===== config.mk =====
export PLATFORM = asap7
export DESIGN_NAME = reflet_pwm_fade_flat
export DESIGN_NICKNAME = d
export VERILOG_FILES = /design/src/rtl/reflet_pwm_pkg.sv /design/src/rtl/reflet_pwm_fade_if.sv /design/src/rtl/reflet_pwm_fade_prescaler.sv /design/src/rtl/reflet_pwm_fade.sv /design/src/flat_wrapper.sv
export SDC_FILE = /design/constraint.sdc
export NUM_CORES = 1
export LEC_CHECK = 0
export ABC_AREA = 1
export BUFFER_PORTS_ARGS = -buffer_cell BUFx2_ASAP7_75t_R
export CORE_MARGIN = 1.5
export CORE_UTILIZATION = 60
export CORNER = BC
export CTS_CLUSTER_SIZE = 28
export DETAILED_ROUTE_END_ITERATION = 12
export HOLD_SLACK_MARGIN = 8.0
export PLACE_DENSITY = 0.81
export SLEW_MARGIN = 20
export SYNTH_ARGS = -nofsm -noshare
export SYNTH_HDL_FRONTEND = slang
export SYNTH_HIERARCHICAL = 1
export SYNTH_MINIMUM_KEEP_SIZE = 0
export SYNTH_SLANG_ARGS = --single-unit

===== constraint.sdc =====
# times in ps, capacitances in fF
create_clock -name clk -period 670 [get_ports clk]
set_input_delay 33.5 -clock clk [delete_from_list [all_inputs] [get_ports clk]]
set_output_delay 33.5 -clock clk [all_outputs]
set_load 0.5 [all_outputs]

===== src/rtl/reflet_pwm_pkg.sv =====
// rtl/reflet_pwm_pkg.sv - shared state encoding and default widths for the PWM fade path
package reflet_pwm_pkg;

  typedef enum logic [1:0] {
    ST_IDLE = 2'd0,
    ST_UP   = 2'd1,
    ST_DOWN = 2'd2
  } state_e;

  localparam int DEF_WIDTH      = 8;
  localparam int DEF_RATE_WIDTH = 16;

endpackage


===== src/rtl/reflet_pwm_fade_if.sv =====
// rtl/reflet_pwm_fade_if.sv - register-file side load bundle and status returned by the fade block
interface reflet_pwm_fade_if
  import reflet_pwm_pkg::*;
#(
  parameter int WIDTH      = DEF_WIDTH,
  parameter int RATE_WIDTH = DEF_RATE_WIDTH
) ();

  logic                  load;
  logic [WIDTH-1:0]      target;
  logic [WIDTH-1:0]      step;
  logic [RATE_WIDTH-1:0] rate;
  logic [WIDTH-1:0]      max;
  logic [WIDTH-1:0]      duty_cycle;
  logic                  busy;
  logic                  done;

  modport master (
    output load, target, step, rate, max,
    input  duty_cycle, busy, done
  );

  modport slave (
    input  load, target, step, rate, max,
    output duty_cycle, busy, done
  );

endinterface


===== src/rtl/reflet_pwm_fade_prescaler.sv =====
// rtl/reflet_pwm_fade_prescaler.sv - update-rate counter, one-cycle tick when the count reaches rate
module reflet_pwm_fade_prescaler
  import reflet_pwm_pkg::*;
#(
  parameter int RATE_WIDTH = DEF_RATE_WIDTH
) (
  input  logic                  clk,
  input  logic                  reset,
  input  logic                  clr,
  input  logic                  en,
  input  logic [RATE_WIDTH-1:0] rate,
  output logic                  tick
);

  logic [RATE_WIDTH-1:0] cnt_q, cnt_d;

  assign tick = en && (cnt_q == rate);

  always_comb begin
    cnt_d = cnt_q;
    if (clr || !en) begin
      cnt_d = '0;
    end else if (tick) begin
      cnt_d = '0;
    end else begin
      cnt_d = cnt_q + RATE_WIDTH'(1);
    end
  end

  always_ff @(posedge clk or negedge reset) begin
    if (!reset) begin
      cnt_q <= '0;
    end else begin
      cnt_q <= cnt_d;
    end
  end

endmodule


===== src/rtl/reflet_pwm_fade.sv =====
// rtl/reflet_pwm_fade.sv - duty ramp toward a clamped target; REFLET_PWM_FADE_LOG_EN enables duty-scaled steps
module reflet_pwm_fade
  import reflet_pwm_pkg::*;
#(
  parameter int WIDTH      = DEF_WIDTH,
  parameter int RATE_WIDTH = DEF_RATE_WIDTH
) (
  input  logic              clk,
  input  logic              reset,
  reflet_pwm_fade_if.slave  bus
);

  state_e                state_q, state_d;
  logic [WIDTH-1:0]      duty_q, duty_d;
  logic [WIDTH-1:0]      tgt_q, tgt_d;
  logic [WIDTH-1:0]      step_q, step_d;
  logic [RATE_WIDTH-1:0] rate_q, rate_d;
  logic                  done_q, done_d;
  logic                  tick, ramping;
  logic [WIDTH-1:0]      tgt_clamp, eff_step, next_up, next_dn;
  logic [WIDTH:0]        dist_up, dist_dn;

  assign ramping   = (state_q != ST_IDLE);
  assign tgt_clamp = (bus.target > bus.max) ? bus.max : bus.target;
  assign dist_up   = {1'b0, tgt_q} - {1'b0, duty_q};
  assign dist_dn   = {1'b0, duty_q} - {1'b0, tgt_q};

`ifdef REFLET_PWM_FADE_LOG_EN
  assign eff_step = (step_q > (duty_q >> 3)) ? step_q : (duty_q >> 3);
`else
  assign eff_step = step_q;
`endif

  // A zero step lands on the target at the first update rather than stalling.
  assign next_up = ((eff_step == '0) || (dist_up <= {1'b0, eff_step})) ? tgt_q : duty_q + eff_step;
  assign next_dn = ((eff_step == '0) || (dist_dn <= {1'b0, eff_step})) ? tgt_q : duty_q - eff_step;

  reflet_pwm_fade_prescaler #(
    .RATE_WIDTH(RATE_WIDTH)
  ) u_prescaler (
    .clk  (clk),
    .reset(reset),
    .clr  (bus.load),
    .en   (ramping),
    .rate (rate_q),
    .tick (tick)
  );

  always_comb begin
    state_d = state_q;
    duty_d  = duty_q;
    tgt_d   = tgt_q;
    step_d  = step_q;
    rate_d  = rate_q;
    done_d  = 1'b0;
    if (bus.load) begin
      tgt_d  = tgt_clamp;
      step_d = bus.step;
      rate_d = bus.rate;
      if (tgt_clamp > duty_q) begin
        state_d = ST_UP;
      end else if (tgt_clamp < duty_q) begin
        state_d = ST_DOWN;
      end else begin
        state_d = ST_IDLE;
        done_d  = 1'b1;
      end
    end else if (tick) begin
      duty_d = (state_q == ST_UP) ? next_up : next_dn;
      if (duty_d == tgt_q) begin
        state_d = ST_IDLE;
        done_d  = 1'b1;
      end
    end
  end

  always_ff @(posedge clk or negedge reset) begin
    if (!reset) begin
      state_q <= ST_IDLE;
      duty_q  <= '0;
      tgt_q   <= '0;
      step_q  <= '0;
      rate_q  <= '0;
      done_q  <= 1'b0;
    end else begin
      state_q <= state_d;
      duty_q  <= duty_d;
      tgt_q   <= tgt_d;
      step_q  <= step_d;
      rate_q  <= rate_d;
      done_q  <= done_d;
    end
  end

  assign bus.duty_cycle = duty_q;
  assign bus.busy       = ramping;
  assign bus.done       = done_q;

endmodule


===== src/flat_wrapper.sv =====
// flat-port wrapper written by rule: the top's interface ports become plain ports
module reflet_pwm_fade_flat import reflet_pwm_pkg::*;
#(
  parameter int WIDTH      = DEF_WIDTH,
  parameter int RATE_WIDTH = DEF_RATE_WIDTH
)
  (clk, reset, bus_load, bus_target, bus_step, bus_rate, bus_max, bus_duty_cycle, bus_busy, bus_done);
  reflet_pwm_fade_if #(.WIDTH(WIDTH), .RATE_WIDTH(RATE_WIDTH)) bus_i ();
  input  logic clk;
  input  logic reset;
  input wire logic [$bits(bus_i.load)-1:0] bus_load;
  input wire logic [$bits(bus_i.target)-1:0] bus_target;
  input wire logic [$bits(bus_i.step)-1:0] bus_step;
  input wire logic [$bits(bus_i.rate)-1:0] bus_rate;
  input wire logic [$bits(bus_i.max)-1:0] bus_max;
  output wire logic [$bits(bus_i.duty_cycle)-1:0] bus_duty_cycle;
  output wire logic [$bits(bus_i.busy)-1:0] bus_busy;
  output wire logic [$bits(bus_i.done)-1:0] bus_done;
  assign bus_i.load = bus_load;
  assign bus_i.target = bus_target;
  assign bus_i.step = bus_step;
  assign bus_i.rate = bus_rate;
  assign bus_i.max = bus_max;
  assign bus_duty_cycle = bus_i.duty_cycle;
  assign bus_busy = bus_i.busy;
  assign bus_done = bus_i.done;
  reflet_pwm_fade #(.WIDTH(WIDTH), .RATE_WIDTH(RATE_WIDTH)) u_core (.clk(clk), .reset(reset), .bus(bus_i));
endmodule

==> impl_metrics.py, run 1 <==
metrics = {
    "status": {
        "outcome": "finished clean",
    },
    "detailed_routing": {
        "drt_iter0_drc": 213,
        "ant_nets": 0,
        "first_pass_iters": 6,
        "routed_wl_microns": 2000,
        "wl_m3_microns": 1000,
        "num_vias": 7423,
        "wl_per_cell_microns": 1.84,
        "wl_m2_microns": 740,
        "highest_layer": "M5",
        "drc": 0,
        "wl_m4_microns": 216,
        "via_per_inst": 6.82,
    },
    "sta": {
        "tns_ps": 0,
        "tightest_slew_ps": 217,
        "clock_skew_ps": 3.67,
        "rsz0062_at_grt": "no",
        "setup_violations": 0,
        "min_period_over_period_pct": 71.1,
        "finalMaxSlewViolations": 0,
        "fin_crit_ps": 476,
        "slew_headroom_pct": 32.3,
        "hold_violations": 0,
        "timing.fmax_mhz": 2100,
    },
    "pwr": {
        "swShare_pct": 48.5,
        "peakVddDrop_v": 0.00121,
        "power_density_nw_per_um2": 4830,
        "clockPowerShare_pct": 21.6,
        "power_uw": 544,
        "p_sw_uw": 264,
        "combPwrFrac_pct": 55.8,
        "p_leak_nw": 60.9,
        "internal-power_uw": 280,
        "seqPwrFrac_pct": 22.6,
    },
    "placement": {
        "gp_congestion": 0.604,
        "port-buffer-count": 52,
        "hpwl_microns": 1610,
    },
    "clock_tree": {
        "cts-root-buf": "BUFx4",
        "cts_htree_levels": 3,
        "post_cts.repair.setup_buffers": 0,
        "clock_latency_ps": 47,
        "numClockSinks": 59,
        "cts.repair.resized": 0,
        "clk_pin_slew_ps": 16,
        "numCtsBuffers": 9,
        "cts_max_path_buffers": 2,
        "cts_tree": "built",
    },
    "finish": {
        "final_common_cell": "NOR2x1",
        "n_antenna_cell": 0,
        "layout_common_cells": "NOR2x1 (152), INVx1 (113), NAND2x1 (105)",
        "area_delta_synth_final_pct": 10.8,
        "nets": 1047,
        "layout-drive-gt1-share_pct": 21.9,
    },
    "critical_path": {
        "critPathMaxFanout": 8,
        "crit_top_cell": "NAND2x1",
        "critPathKind": "flop to flop",
        "r2r_setup_slack_ps": 194,
        "reg2reg_depth": 21,
        "crit_arrival_ps": 508,
        "worstPathRequired_ps": 702,
        "start_kind": "flop",
        "slowest_stage": "DFFASRHQNx1",
        "r2r-end": "u_core/bus.done",
        "path_cells": "INVx2, FAx1, NAND2x1, INVx1, AOI21x1, NAND2x1, NOR2x1, NAND2x1, NOR2x1, NAND2x1, NOR2x1, NAND3x1, OAI21x1, NOR2x2, NAND2x1, AOI21x1, AOI21x1, XOR2x1, NAND3x1, OAI21x1, AND2x4",
        "max_stage_delay_ps": 73,
        "worstSetupEndpointType": "flop",
        "r2r_start": "u_core/bus.duty_cycle[1]",
    },
    "logic_synthesis": {
        "ys_warn_count": 34,
        "synth_seq_cells": 59,
        "ys_types": 41,
        "syn_inst": 859,
        "synth_area_sq_um": 102,
        "ys.flop_type": "DFFASRHQNx1",
        "syn_area_per_cell_sq_um": 0.118,
        "ys_seq_area_share_pct": 22.0,
        "async_reset_ff_share_pct": 100,
    },
    "grt": {
        "grt_use_total_pct": 9.54,
        "grt_max_degree": 62,
        "grt_pass1_vias": 6907,
        "globalRouteOverflowTotal": 0,
        "grt_pass1_wl_microns": 3260,
    },
    "die": {
        "start_util_pct": 61.8,
        "core_sq_um": 164,
        "die_y_microns": 16.0,
        "row_count": 47,
        "die_width_microns": 16.0,
        "num_io_pins": 53,
        "die_area_sq_um": 257,
    },
    "worst_hold_path": {
        "hold_end": "u_core/eff_step[7]",
        "whs_path_depth": 3,
        "hold_class": "input port to flop",
        "min_from": "bus_step[7]",
    },
    "job": {
        "cap_violations": 0,
    },
}
power groups by stage:
| stage | combinational, mW | sequential (mW) | clock, mW |
|---|---|---|---|
| 3_5_place_dp | 0.296 | 0.125 | 0 |
| 3_3_place_gp | 0.294 | 0.125 | 0 |
| 2_1_floorplan | 0.282 | 0.113 | 0 |
| 4_1_cts | 0.302 | 0.123 | 0.118 |
| 6_report | 0.303 | 0.123 | 0.118 |
| 5_1_grt | 0.317 | 0.124 | 0.123 |
cell type report:
class,instances,area (sq um)
flip-flops and latches,59,22.4
multi-input cells,637,70.0
fillers,928,51.8
tie cells,59,2.58
well taps,94,2.74
clock inverters,2,0.190
repair buffers,99,7.23
inverters,125,5.76
clock buffers,14,1.75
worst max-delay path by stage:
stage / cells past startpoint / startpoint / endpoint
after detailed placement: 20 / u_core/tgt_q[0] / u_core/state_q[0]
after CTS: 20 / u_core/tgt_q[0] / u_core/state_q[0]
after global routing: 21 / u_core/bus.duty_cycle[1] / u_core/bus.done
after global placement: 21 / u_core/bus.duty_cycle[0] / u_core/state_q[0]
after floorplan: 22 / u_core/bus.duty_cycle[1] / u_core/bus.done
final: 21 / u_core/bus.duty_cycle[1] / u_core/bus.done
metrics by stage:
| stage | hold WS (ps) | cells | util, % | area [sq um] | setup WS, ps |
|---|---|---|---|---|---|
| 2_1_floorplan | 16.6 | 916 | - | 104 | 245 |
| 4_1_cts | 8.16 | 1081 | 68.1 | 112 | 197 |
| 3_3_place_gp | 40.9 | 1027 | 65.3 | 107 | 207 |
| 5_1_grt | 8.05 | 1089 | 68.5 | 113 | 176 |
| 3_5_place_dp | 42.0 | 1027 | 65.3 | 107 | 202 |
| 6_report | 10.5 | 1089 | 68.5 | 113 | 194 |
routing by layer:
| layer | up-vias | track usage (%) |
|---|---|---|
| M1 | 2900 | - |
| M2 | 4083 | 22.5 |
| M3 | 410 | 19.3 |
| M4 | 30 | 2.21 |
| M5 | 0 | 2.10 |
| M6 | 0 | 0 |
| M7 | - | 0 |
worst max-delay path: cells and delay by family (launching register included):
family	cells	cell delay [ps]
AO/OA/AOI/OAI	5	95
XOR/XNOR	1	20
adder cells (fa/ha/maj)	1	60
buffers and inverters	2	43
flip-flops	1	73
AND/OR/NAND/NOR	12	161
kinds of logic (layout without fill, tap and decap cells):
kind of cell / Yosys count / count (layout) / share of synthesized area, %
simple gates: 348 / 348 / 33.7
compound gates: 229 / 229 / 25.1
other cells: 2 / 59 / 0.0861
flops: 59 / 59 / 22.0
buf+inv: 161 / 240 / 9.05
fa+ha+maj: 18 / 18 / 3.33
xor+xnor: 42 / 42 / 6.68
repair_timing:
item | in CTS | in global routing
hold buffers | 38 | 8
setup endpoints to repair | 0 | 0
hold endpoints to repair | 24 | 8
flip-flops by register name, summed over array words and instances, names as in the netlist:
| name | flops |
|---|---|
| u_core/rate_q | 16 |
| u_core/u_prescaler/cnt_q | 16 |
| u_core/bus.duty_cycle | 8 |
| u_core/eff_step | 8 |
| u_core/tgt_q | 8 |
| u_core/state_q | 2 |
| u_core/bus.done | 1 |
Yosys cell counts, types with 6 or more instances:
library cell / number / area, sq um
BUFx2: 20 / 1.46
NOR3x1: 8 / 1.28
INVx1: 113 / 4.94
INVx2: 9 / 0.525
XNOR2x2: 15 / 2.41
NOR2x1: 152 / 13.3
XOR2x2: 23 / 3.69
FAx1: 14 / 2.86
NAND2x1: 105 / 9.19
BUFx6f: 6 / 0.875
AO21x1: 54 / 4.72
OA21x2: 7 / 0.714
OAI21x1: 78 / 9.10
BUFx3: 7 / 0.612
NOR2x2: 15 / 2.19
NAND3x1: 25 / 4.01
AND2x2: 12 / 1.05
AOI21x1: 74 / 8.63
DFFASRHQNx1: 59 / 22.4
AND3x1: 10 / 0.875
(Power assumes the default switching activity.)
==> run 2, diff against run 1 <==
--- a/config.mk
+++ b/config.mk
@@ -8,12 +8,12 @@
 export ABC_AREA = 1
 export BUFFER_PORTS_ARGS = -buffer_cell BUFx2_ASAP7_75t_R
 export CORE_MARGIN = 1.5
-export CORE_UTILIZATION = 60
+export CORE_UTILIZATION = 56
 export CORNER = BC
 export CTS_CLUSTER_SIZE = 28
 export DETAILED_ROUTE_END_ITERATION = 12
 export HOLD_SLACK_MARGIN = 8.0
-export PLACE_DENSITY = 0.81
+export PLACE_DENSITY = 0.79
 export SLEW_MARGIN = 20
 export SYNTH_ARGS = -nofsm -noshare
 export SYNTH_HDL_FRONTEND = slang
==> constraint.sdc (replaced) <==
# times in ps, capacitances in fF
create_clock -name clk -period 415 [get_ports clk]
set_input_delay 20.75 -clock clk [delete_from_list [all_inputs] [get_ports clk]]
set_output_delay 20.75 -clock clk [all_outputs]
set_load 0.5 [all_outputs]
==> run 2 against run 1 <==
Against the previous run: first-iteration DRC count decreased by 50%; combinational power increased by 84%; total power increased by 73%; largest cell class unchanged; critical path depth decreased by 3; maximum frequency increased by 17%; die area increased by 5.8%; critical endpoint unchanged; setup slack got worse by 180 ps; register-to-register slack got worse by 180 ps; global-route usage increased by 0.14 points; sequential cell count unchanged; sequential share of layout area decreased by 1.3 points; utilization decreased by 0.63 points.
==> impl_metrics.py, run 2 (same netlist as run 1, synthesis figures left out) <==
metrics = {
    "status": {
        "outcome": "finished clean",
    },
    "clock_tree": {
        "numClockSinks": 59,
        "cts_tree": "built",
        "clk_pin_slew_ps": 17,
        "cts-root-buf": "BUFx4",
        "cts_max_path_buffers": 2,
        "numCtsBuffers": 9,
        "clock_latency_ps": 48,
        "cts_htree_levels": 3,
    },
    "sta": {
        "setup_violations": 0,
        "slew_headroom_pct": 27.5,
        "rsz0062_at_grt": "yes",
        "finalMaxSlewViolations": 0,
        "clock_skew_ps": 4.11,
        "hold_violations": 0,
        "fin_crit_ps": 406,
        "min_period_over_period_pct": 97.8,
        "timing.fmax_mhz": 2470,
        "tightest_slew_ps": 232,
        "setup_slack_ps": 9.33,
    },
    "detailed_routing": {
        "first_pass_iters": 6,
        "wl_per_cell_microns": 1.81,
        "via_per_inst": 6.64,
        "ant_nets": 0,
        "routed_wl_microns": 2140,
        "num_vias": 7856,
        "drc": 0,
        "drt_iter0_drc": 106,
    },
    "grt": {
        "globalRouteOverflowTotal": 0,
        "grt_max_degree": 60,
        "grt_use_total_pct": 9.69,
        "grt_pass1_wl_microns": 3390,
        "grt_pass1_vias": 7050,
    },
    "pwr": {
        "peakVddDrop_v": 0.00231,
        "internal-power_uw": 499,
        "clockPowerShare_pct": 21.1,
        "p_leak_nw": 68.9,
        "p_sw_uw": 442,
        "seqPwrFrac_pct": 19.6,
        "power_density_nw_per_um2": 7800,
        "combPwrFrac_pct": 59.3,
        "swShare_pct": 47.0,
    },
    "placement": {
        "port-buffer-count": 52,
        "hpwl_microns": 1670,
        "placed_area_sq_um": 111,
        "gp_congestion": 0.600,
        "dp_worst_setup_slack_ps": 0.814,
    },
    "finish": {
        "final_area_sq_um": 121,
        "nets": 1139,
        "layout_common_cells": "NOR2x1 (151), BUFx2 (130), INVx1 (111)",
        "layout-drive-gt1-share_pct": 28.8,
        "final_common_cell": "NOR2x1",
        "top_regs": "u_core/rate_q: 16 flops, u_core/u_prescaler/cnt_q: 16 flops",
        "area_delta_synth_final_pct": 18.7,
        "post-route-util_pct": 67.8,
        "n_antenna_cell": 0,
    },
    "critical_path": {
        "slowest_stage": "DFFASRHQNx1",
        "setup.worst_path.start": "u_core/bus.duty_cycle[4]",
        "endpoint": "u_core/bus.done",
        "max_stage_delay_ps": 65,
        "r2r_start": "u_core/bus.duty_cycle[4]",
        "critPathMaxFanout": 6,
        "worstPathRequired_ps": 447,
        "path_cells": "XNOR2x2, NAND2x1, OAI21x1, INVx2, OAI21x1, AOI21x1, NOR2x1, NAND2x1, NOR2x1, AOI21x1, OAI21x1, AOI21x1, NOR2x1, AND2x2, NOR2x1, NAND3x1, OAI21x1, AND2x4",
        "start_kind": "flop",
        "crit_arrival_ps": 438,
        "r2r_setup_slack_ps": 9,
        "critPathKind": "flop to flop",
        "r2r-end": "u_core/bus.done",
        "worstSetupEndpointType": "flop",
        "reg2reg_depth": 18,
    },
    "die": {
        "die_area_sq_um": 271,
        "row_count": 49,
        "start_util_pct": 57.1,
        "num_io_pins": 53,
        "die_y_microns": 16.5,
        "die_width_microns": 16.5,
        "core_sq_um": 178,
    },
    "worst_hold_path": {
        "hold_class": "input port to async pin",
    },
    "job": {
        "cap_violations": 0,
    },
}
[run 2: layer usage]
metal	global-route usage, %	wire, microns	vias to the layer above
M1	-	-	3081
M2	22.2	783	4302
M3	20.3	1100	434
M4	2.24	208	39
M5	2.08	54	0
M6	0	0	0
M7	0	0	-
[run 2: worst min-delay path by stage]
stage | from | end | cells after the start
6_report | reset | u_core/rate_q[12] | 1
5_1_grt | bus_max[6] | u_core/tgt_q[6] | 4
4_1_cts | bus_rate[1] | u_core/rate_q[1] | 4
3_5_place_dp | bus_rate[11] | u_core/rate_q[11] | 2
3_3_place_gp | bus_rate[9] | u_core/rate_q[9] | 2
2_1_floorplan | reset | u_core/bus.done | 0
[run 2: stage by stage]
stage	hold WS, ps	TNS, ps	cells	power, mW
CTS	8.01	0	1155	0.911
global placement	34.6	0	1068	0.694
floorplan	3.85	0	916	0.638
detailed placement	34.8	0	1068	0.697
finish	9.40	0	1184	0.941
global route	8.88	-22.8	1184	0.972
[run 2: timing repair]
item                                    4_1_cts  5_1_grt
setup buffers                                 2       21
hold buffers                                 70        8
pin swaps                                     3       26
endpoints found under the hold margin        28        8
endpoints found under the setup margin        3        3
cloned                                        0        0
gates resized for setup                       0        4
[run 2: worst max-delay path: cells and delay by family (launching register included)]
kind	cells	cell delay, ps
buffers and inverters	1	13
AOI/OAI and AO/OA	7	119
xor gates and xnor gates	1	39
and+or+nand+nor	9	145
DFF	1	65
[run 2: area by class of cell]
class	count	area, sq um
clock buffer	13	1.79
clock inverter	2	0.175
fill	937	57.2
inverter	125	5.80
multi-input combinational	637	70.1
sequential	59	22.4
tap	98	2.86
tie	59	2.58
timing repair buffer	191	15.0
[run 2: power groups by stage]
stage | logic, mW | clock network (mW) | registers, mW
global placement | 0.505 | 0 | 0.189
detailed placement | 0.508 | 0 | 0.189
global route | 0.580 | 0.207 | 0.185
finish | 0.558 | 0.199 | 0.185
CTS | 0.527 | 0.199 | 0.185
floorplan | 0.456 | 0 | 0.182
==> run 3, diff against run 2 <==
--- a/config.mk
+++ b/config.mk
@@ -5,15 +5,15 @@
 export SDC_FILE = /design/constraint.sdc
 export NUM_CORES = 1
 export LEC_CHECK = 0
-export ABC_AREA = 1
+export ABC_CLOCK_PERIOD_IN_PS = 490
 export BUFFER_PORTS_ARGS = -buffer_cell BUFx2_ASAP7_75t_R
 export CORE_MARGIN = 1.5
-export CORE_UTILIZATION = 56
+export CORE_UTILIZATION = 60
 export CORNER = BC
 export CTS_CLUSTER_SIZE = 28
 export DETAILED_ROUTE_END_ITERATION = 12
 export HOLD_SLACK_MARGIN = 8.0
-export PLACE_DENSITY = 0.79
+export PLACE_DENSITY = 0.82
 export SLEW_MARGIN = 20
 export SYNTH_ARGS = -nofsm -noshare
 export SYNTH_HDL_FRONTEND = slang
==> constraint.sdc (replaced) <==
# times in ps, capacitances in fF
create_clock -name clk -period 490 [get_ports clk]
set_input_delay 24.5 -clock clk [delete_from_list [all_inputs] [get_ports clk]]
set_output_delay 24.5 -clock clk [all_outputs]
set_load 0.5 [all_outputs]
==> run 3 against run 2 <==
Against the previous run: setup slack improved by 26 ps; maximum frequency decreased by 11%; synthesized cell count decreased by 30%; sequential share of layout area increased by 6.4 points; count of clock-buffer cells in the layout decreased by 3; design area decreased by 26%; wire length decreased by 20%; register-to-register slack improved by 26 ps; largest power group unchanged; critical path type unchanged; cell count decreased by 31%; sequential cell count unchanged; sequential power decreased by 11%.
==> impl_metrics.py, run 3 <==
metrics = {
    "logic_synthesis": {
        "async_reset_ff_share_pct": 100,
        "synth_common_cells": "INVx1 (75), DFFASRHQNx1 (59), AND2x2 (54)",
        "synth_seq_cells": 59,
        "yosys-top-cells-area": "DFFASRHQNx1 (28%), XNOR2x2 (7.2%), AND2x2 (5.9%)",
        "ys_seq_area_share_pct": 28.1,
        "ys.flop_type": "DFFASRHQNx1",
        "syn_area_per_cell_sq_um": 0.132,
        "yosysTopAreaCell": "DFFASRHQNx1",
        "synth_top_cell_area_share_pct": 28.1,
        "ys_types": 44,
        "ys_warn_count": 34,
        "syn_inst": 602,
        "synth_area_sq_um": 79.7,
        "yosysMostFrequentCell": "INVx1",
    },
    "die": {
        "die_area_sq_um": 211,
        "die_width_microns": 14.5,
        "row_count": 42,
        "start_util_pct": 61.1,
        "num_io_pins": 53,
        "core_sq_um": 130,
        "die_y_microns": 14.5,
    },
    "clock_tree": {
        "cts-root-buf": "BUFx4",
        "post_cts.repair.setup_buffers": 0,
        "cts.repair.resized": 0,
        "numCtsBuffers": 9,
        "clock_latency_ps": 47,
        "cts_hold_buf": 26,
        "numClockSinks": 59,
        "cts_htree_levels": 3,
        "cts_max_path_buffers": 2,
        "clk_pin_slew_ps": 18,
        "cts_tree": "built",
    },
    "detailed_routing": {
        "wl_per_cell_microns": 2.11,
        "drt_iter0_drc": 156,
        "ant_nets": 0,
        "via_per_inst": 7.48,
        "first_pass_iters": 6,
        "routed_wl_microns": 1710,
        "drc": 0,
        "num_vias": 6075,
    },
    "critical_path": {
        "critPathMaxFanout": 11,
        "worstPathRequired_ps": 533,
        "critPathBufInv": 1,
        "critPathKind": "flop to flop",
        "max_stage_delay_ps": 69,
        "crit_arrival_ps": 497,
        "path_delay_family": "compound AO/OA/AOI/OAI gates",
        "worstSetupEndpointType": "flop",
        "path_cells": "INVx3, AND2x2, FAx1, AND2x2, AO221x1, AO211x2, OA211x2, XNOR2x1, OR4x1, OA31x2, OA21x2, AO32x1, OR5x1, OR4x1, OA21x2, AO22x2",
        "slowest_stage": "DFFASRHQNx1",
        "start_kind": "flop",
    },
    "sta": {
        "setup_violations": 0,
        "min_period_over_period_pct": 92.7,
        "tightest_slew_ps": 246,
        "fin_crit_ps": 454,
        "setup_slack_ps": 35.7,
        "finalMaxSlewViolations": 0,
        "slew_headroom_pct": 23.2,
        "hold_violations": 0,
        "clock_skew_ps": 3.75,
        "rsz0062_at_grt": "no",
        "timing.fmax_mhz": 2200,
        "tns_ps": 0,
    },
    "worst_hold_path": {
        "hold_class": "input port to flop",
    },
    "placement": {
        "dp_worst_setup_slack_ps": 44.0,
        "port-buffer-count": 52,
        "placed_area_sq_um": 85.7,
        "hpwl_microns": 1330,
        "gp_congestion": 0.594,
        "dp.cells": 767,
    },
    "finish": {
        "final_common_cell": "BUFx2",
        "n_antenna_cell": 0,
        "top_regs": "u_core/rate_q: 16 flops, u_core/u_prescaler/cnt_q: 16 flops",
        "instances_no_fill": 812,
        "area_delta_synth_final_pct": 12.6,
        "nets": 780,
        "fill_cells": 670,
        "final_area_sq_um": 89.7,
        "layout_common_cells": "BUFx2 (81), INVx1 (75), DFFASRHQNx1 (59), TIEHIx1 (59), AND2x2 (54)",
        "layout-drive-gt1-share_pct": 41.8,
    },
    "pwr": {
        "power_density_nw_per_um2": 6770,
        "peakVddDrop_v": 0.00265,
        "p_leak_nw": 51.9,
        "power_uw": 607,
    },
    "grt": {
        "grt_pass1_wl_microns": 2770,
        "grt_use_total_pct": 10.1,
        "grt_pass1_vias": 5614,
        "grt_max_degree": 60,
        "globalRouteOverflowTotal": 0,
    },
    "status": {
        "outcome": "finished clean",
    },
    "job": {
        "cap_violations": 0,
    },
}
run 3: changes by cell type in the layout (fill, tap and decap cells not counted), sizes merged, moves of 14 or more:
cell and delta:
NOR2 -155, BUF -111, NAND2 -73, OAI21 -67, AOI21 -59, INV -42
AND2 +40, XNOR2 +28, NAND3 -25, OA21 +18, AO21 -14
run 3: stage by stage:
| step | hold slack, ps | util, % |
|---|---|---|
| 2_1_floorplan | 7.60 | - |
| 3_3_place_gp | 49.6 | 65.7 |
| 3_5_place_dp | 49.8 | 65.7 |
| 4_1_cts | 9.12 | 68.6 |
| 5_1_grt | 8.18 | 68.8 |
| 6_report | 9.89 | 68.8 |
run 3: cells by family (layout without fill, tap and decap cells):
kind of cell / Yosys count / in the layout / share of synthesized area [%]
AOI/OAI and AO/OA: 164 / 164 / 24.7
xor gates and xnor gates: 65 / 65 / 13.2
adders and majority gates: 26 / 26 / 5.56
buffers and inverters: 110 / 179 / 8.12
DFF: 59 / 59 / 28.1
other: 2 / 59 / 0.110
and+or+nand+nor: 176 / 176 / 20.3
run 3: area by class of cell:
class	instances	area (sq um)	area share, %
Inverter	80	3.59	4.00
Tap cell	84	2.45	2.73
Clock buffer	10	1.09	1.22
Sequential cell	59	22.4	24.9
Timing Repair Buffer	83	6.08	6.78
Tie cell	59	2.58	2.88
Multi-Input combinational cell	431	50.8	56.6
Clock inverter	6	0.773	0.862
run 3: worst min-delay path: stages:
cell    delay (ps)
BUFx2           10
BUFx2           12
AND2x2          12
AO21x1          12
run 3: power by group:
part / internal (mW) / leakage, nW / switching (mW)
clock network: 0.0617 / 1.27 / 0.0822
logic: 0.150 / 44.0 / 0.149
registers: 0.145 / 6.65 / 0.0198
run 3: metal layers:
metal	wire length (microns)	track usage, %
M2	588	23.0
M3	842	20.1
M4	228	3.18
M5	53	2.85
M6	0	0
M7	0	0
run 3: final timing paths:
check | endpoint | slack (ps) | cells after the start | start
hold reg to reg | u_core/rate_q[14] | 51 | 2 | u_core/rate_q[14]
min in group asynchronous | u_core/eff_step[5] | 11 | 2 | reset
hold / removal | u_core/rate_q[10] | 10 | 4 | bus_rate[10]
max in group asynchronous | u_core/rate_q[0] | 413 | 2 | reset
setup / recovery | u_core/state_q[1] | 36 | 16 | u_core/bus.duty_cycle[0]
setup reg to reg | u_core/state_q[1] | 36 | 16 | u_core/bus.duty_cycle[0]
